[src/rtl/switch_input_conditioner.sv]
// Synchronizes and debounces SW[3:0] and BTNC, then drives the decoder select/enable.
// Optional macro COND_LATCH_EN: dec_w/dec_en latch on each button press instead of passing through.
module switch_input_conditioner #(
  parameter int DEBOUNCE_CYCLES = 1000000,
  parameter int CNT_W           = 20,
  parameter int SYNC_STAGES     = 2
) (
  input  logic       CLK100MHZ,
  input  logic       CPU_RESETN,
  input  logic [3:0] SW,
  input  logic       BTNC,
  output logic [3:0] sw_clean,
  output logic       btn_level,
  output logic       btn_rise,
  output logic [3:0] dec_w,
  output logic       dec_en
);

  localparam logic [CNT_W-1:0] LAST = CNT_W'(DEBOUNCE_CYCLES - 1);

  logic [4:0] sync_q [SYNC_STAGES];
  logic [3:0] sw_s;
  logic       btn_s;

  always_ff @(posedge CLK100MHZ or negedge CPU_RESETN) begin
    if (!CPU_RESETN) begin
      for (int i = 0; i < SYNC_STAGES; i++)
        sync_q[i] <= '0;
    end else begin
      sync_q[0] <= {SW, BTNC};
      for (int i = 1; i < SYNC_STAGES; i++)
        sync_q[i] <= sync_q[i-1];
    end
  end

  assign sw_s  = sync_q[SYNC_STAGES-1][4:1];
  assign btn_s = sync_q[SYNC_STAGES-1][0];

  logic [3:0]       a_prev, a_clean, a_clean_d;
  logic [CNT_W-1:0] a_cnt, a_cnt_d;
  logic             b_prev, b_clean, b_clean_d;
  logic [CNT_W-1:0] b_cnt, b_cnt_d;
  logic             rise_q;

  // Channel A treats the switch bus as one word so mixed values never pass.
  always_comb begin
    a_cnt_d   = a_cnt;
    a_clean_d = a_clean;
    if (sw_s == a_clean) begin
      a_cnt_d = '0;
    end else if (sw_s != a_prev) begin
      a_cnt_d = '0;
    end else if (a_cnt == LAST) begin
      a_clean_d = sw_s;
      a_cnt_d   = '0;
    end else begin
      a_cnt_d = a_cnt + CNT_W'(1);
    end
  end

  always_comb begin
    b_cnt_d   = b_cnt;
    b_clean_d = b_clean;
    if (btn_s == b_clean) begin
      b_cnt_d = '0;
    end else if (btn_s != b_prev) begin
      b_cnt_d = '0;
    end else if (b_cnt == LAST) begin
      b_clean_d = btn_s;
      b_cnt_d   = '0;
    end else begin
      b_cnt_d = b_cnt + CNT_W'(1);
    end
  end

  always_ff @(posedge CLK100MHZ or negedge CPU_RESETN) begin
    if (!CPU_RESETN) begin
      a_prev  <= '0;
      a_cnt   <= '0;
      a_clean <= '0;
      b_prev  <= 1'b0;
      b_cnt   <= '0;
      b_clean <= 1'b0;
      rise_q  <= 1'b0;
    end else begin
      a_prev  <= sw_s;
      a_cnt   <= a_cnt_d;
      a_clean <= a_clean_d;
      b_prev  <= btn_s;
      b_cnt   <= b_cnt_d;
      b_clean <= b_clean_d;
      rise_q  <= b_clean_d & ~b_clean;
    end
  end

  assign sw_clean  = a_clean;
  assign btn_level = b_clean;
  assign btn_rise  = rise_q;

`ifdef COND_LATCH_EN
  logic [3:0] w_q;
  logic       en_q;

  always_ff @(posedge CLK100MHZ or negedge CPU_RESETN) begin
    if (!CPU_RESETN) begin
      w_q  <= '0;
      en_q <= 1'b0;
    end else if (rise_q) begin
      w_q  <= a_clean;
      en_q <= ~en_q;
    end
  end

  assign dec_w  = w_q;
  assign dec_en = en_q;
`else
  assign dec_w  = a_clean;
  assign dec_en = b_clean;
`endif

endmodule

[config.mk]
export PLATFORM = ihp-sg13g2
export DESIGN_NAME = switch_input_conditioner
export DESIGN_NICKNAME = d
export VERILOG_FILES = /design/src/rtl/switch_input_conditioner.sv
export SDC_FILE = /design/constraint.sdc
export NUM_CORES = 1
export LEC_CHECK = 0
export BUFFER_PORTS_ARGS = -buffer_cell sg13g2_buf_2
export CAP_MARGIN = 20
export CELL_PAD_IN_SITES_DETAIL_PLACEMENT = 1
export CELL_PAD_IN_SITES_GLOBAL_PLACEMENT = 1
export CORE_AREA = 20 20 108 154
export DETAILED_ROUTE_END_ITERATION = 8
export DIE_AREA = 0 0 128 174
export GPL_ROUTABILITY_DRIVEN = 0
export GPL_TIMING_DRIVEN = 0
export PLACE_DENSITY = 0.72
export SLEW_MARGIN = 15
export SYNTH_ARGS = -nofsm -noshare
export SYNTH_HDL_FRONTEND = slang
export SYNTH_SLANG_ARGS = --single-unit
export TNS_END_PERCENT = 5
[constraint.sdc]
create_clock -name CLK100MHZ -period 1.14 [get_ports CLK100MHZ]
set_input_delay 0.114 -clock CLK100MHZ [delete_from_list [all_inputs] [get_ports CLK100MHZ]]
set_output_delay 0.114 -clock CLK100MHZ [all_outputs]
set_load 0.02 [all_outputs]
==> impl_metrics.py <==
metrics = {
    "outcome": {
        "outcome": "complete, but fails checks",
        "violations": "fanout limit, setup timing",
    },
    "sta": {
        "rsz0062_at_grt": "true",
        "period_share": 1.03,
        "relSlewSlack": 0.904,
        "fin_crit_ns": 1.18,
        "fin_ws_ns": -0.0396,
        "fanout_violations": 1,
        "max_freq_ghz": 0.848,
        "skew_ns": 0.00392,
        "tightest_slew_ns": 0.240,
        "final-setup-viol-count": 10,
        "hold_ws_ns": 0.142,
        "hold_violations": 0,
        "drv_slew": 0,
    },
    "synth": {
        "synth_ff_type": "dfrbpq_1",
        "ys_ff_latch": 61,
        "syn_area_sq_um": 4900,
        "seq_area_frac_synth": 0.609,
        "ys_warn_count": 1,
        "syn_inst": 247,
        "synth_commonest_cells": "dfrbpq_1 (61), nor2_1 (45), xnor2_1 (25)",
        "yosysMostFrequentCell": "dfrbpq_1",
        "synth_cell_types": 26,
        "yosys.area.top_type": "dfrbpq_1",
        "synth_area_leaders": "dfrbpq_1 (61%), xnor2_1 (7.4%), nor2_1 (6.7%)",
        "syn_nets": 254,
        "avgSynthCellArea_sq_um": 19.9,
        "synth.top_cell.area_share": 0.609,
    },
    "layout": {
        "layout.nets": 323,
        "fin_util": 0.531,
        "final_cells": 329,
        "drive_above_1_share": 0.213,
        "finalInstanceArea_sq_um": 5990,
        "area_delta_synth_final_pct": 22.1,
        "antennaDiodeCount": 0,
    },
    "routing": {
        "wl_metal2_mm": 4.93,
        "firstDrtPassIters": 4,
        "vias_per_cell": 5.66,
        "metal4_length_um": 42,
        "drt_iter0_markers": 89,
        "drc": 0,
        "wl_metal3_mm": 2.88,
        "wl_per_cell_um": 23.9,
        "finalWirelength_mm": 7.85,
        "ant_nets": 0,
        "vias": 1861,
    },
    "floorplanning": {
        "fp-row-count": 34,
        "start_util": 0.434,
        "die_h_um": 174,
        "die_w_um": 128,
        "taps": 0,
        "boundaryPins": 18,
        "fp.coreArea_sq_um": 11300,
        "die-area_sq_um": 22300,
    },
    "global_routing": {
        "grt_use_total": 0.0539,
        "antenna_found_initial": 0,
        "grt_pass1_wl_mm": 12.9,
        "grt_pass1_vias": 2002,
        "grt_overflow": 0,
        "grt_max_degree": 17,
    },
    "critical_path": {
        "crit_slowest_cell": "or4_1",
        "required_ns": 1.36,
        "worst_setup_path_end_kind": "flip-flop",
        "path_cells": "nand4_1, or4_1, buf_4, nor4_2, xnor2_1, nor2_1",
        "startpoint_type": "flip-flop",
        "slowest_delay_ns": 0.24,
        "cp_max_fo": 7,
        "cp_data_arrival_time_ns": 1.40,
        "critPathKind": "reg -> reg",
    },
    "placed_design": {
        "hpwl_mm": 5.28,
        "placed_cells": 275,
        "portBuffers": 17,
        "place_area_sq_um": 5180,
    },
    "clock_tree": {
        "clock_path_buffers": 2,
        "h-tree-depth": 4,
        "cts.sinks": 61,
        "root_buffer": "buf_4",
        "clk_latency_ns": 0.33,
        "cts_made_buffers": 17,
        "cts.reportedPaths.clkPinSlew_ns": 0.03,
        "cts_tree": "done",
    },
    "hold_path": {
        "hold_path_class": "in -> async",
    },
    "power": {
        "powerDensity_nw_per_um2": 808,
        "ir_worst_vdd_mv": 14.8,
        "total_power_mw": 4.84,
        "p_leak_nw": 334,
    },
    "job": {
        "max_cap_viol_count": 0,
    },
}
==> worst paths after layout <==
path	start	depth (start not counted)	endpoint	slack, ns
max	b_cnt[6]	6	b_cnt[19]	-0.04
min	CPU_RESETN	2	dec_w[0]	0.14
max reg2reg	b_cnt[6]	6	b_cnt[19]	-0.04
min reg2reg	sync_q[6]	0	sw_s[0]	0.19
max in group asynchronous	CPU_RESETN	4	b_prev	0.42
min in group CLK100MHZ	sync_q[6]	0	sw_s[0]	0.19
==> cells in the final DEF, fill, tap and decap left out, drive strengths merged, types with 2 or more instances in the layout <==
master / n
buf: 83
dfrbpq: 61
nor2: 48
xnor2: 25
xor2: 20
nand2: 16
nand3: 12
nand4: 11
inv: 11
nor4: 11
nor3: 6
nand2b: 6
mux2: 5
dlygate4sd3: 5
or4: 2
==> per-stage QoR <==
step           worst slack (ns)  setup TNS, ns
2_1_floorplan           -0.0315         -0.341
6_report                -0.0396         -0.176
5_1_grt                  -0.130          -1.75
3_5_place_dp             -0.392          -8.85
3_3_place_gp             -0.377          -8.24
4_1_cts                 -0.0502         -0.177
==> layout make-up <==
cell class / instances / area [sq um]
plain buffers: 9 / 81.6
flip-flops and latches: 61 / 3010
repair buffers: 50 / 481
fillers: 713 / 5300
multi-input cells: 169 / 1880
clock buffers: 29 / 479
clock inverters: 3 / 16.3
inverters: 8 / 43.5
==> flip-flops by register name (all words and copies together), names as in the netlist <==
name / count
a_prev: 4
sync_q: 5
dec_w: 4
a_cnt: 20
b_cnt: 20
sw_s: 4
btn_rise: 1
b_prev: 1
btn_s: 1
btn_level: 1
==> power by group <==
group / total [mW] / switching [mW] / internal [mW]
Clock: 1.82 / 0.635 / 1.18
Combinational: 0.0995 / 0.0579 / 0.0416
Sequential: 2.92 / 0.0126 / 2.91
Total: 4.84 / 0.705 / 4.13
==> timing repair <==
action / CTS / global route
setup buffers: 16 / 1
resized for setup: 9 / 12
endpoints found under the setup margin: 36 / 37
hold buffers: 5 / 0
endpoints found under the hold margin: 5 / 0
pin swaps: 7 / 15
==> kinds of logic after synthesis <==
| family | Yosys count | synth area share |
|---|---|---|
| AND/OR/NAND/NOR | 116 | 0.209 |
| flip-flops | 61 | 0.609 |
| AO/OA/AOI/OAI | 3 | 0.00629 |
| XOR/XNOR | 45 | 0.133 |
| multiplexers | 5 | 0.0185 |
| buffers and inverters | 17 | 0.0240 |
==> critical path, delay by kind of cell, from the launching register on <==
kind | cells | cell delay [ns]
DFF | 1 | 0.23
xor gates and xnor gates | 1 | 0.12
buffers and inverters | 1 | 0.10
and+or+nand+nor | 4 | 0.60
==> metal layers <==
| metal | GRT usage | share of wire | vias to the layer above |
|---|---|---|---|
| Metal5 | 0 | 0 | - |
| Metal4 | 0 | 0.0054 | 0 |
| Metal3 | 0.0714 | 0.37 | 8 |
| Metal2 | 0.152 | 0.63 | 829 |
| Metal1 | - | - | 1024 |
Note: power is estimated with default switching activity, not from simulation.
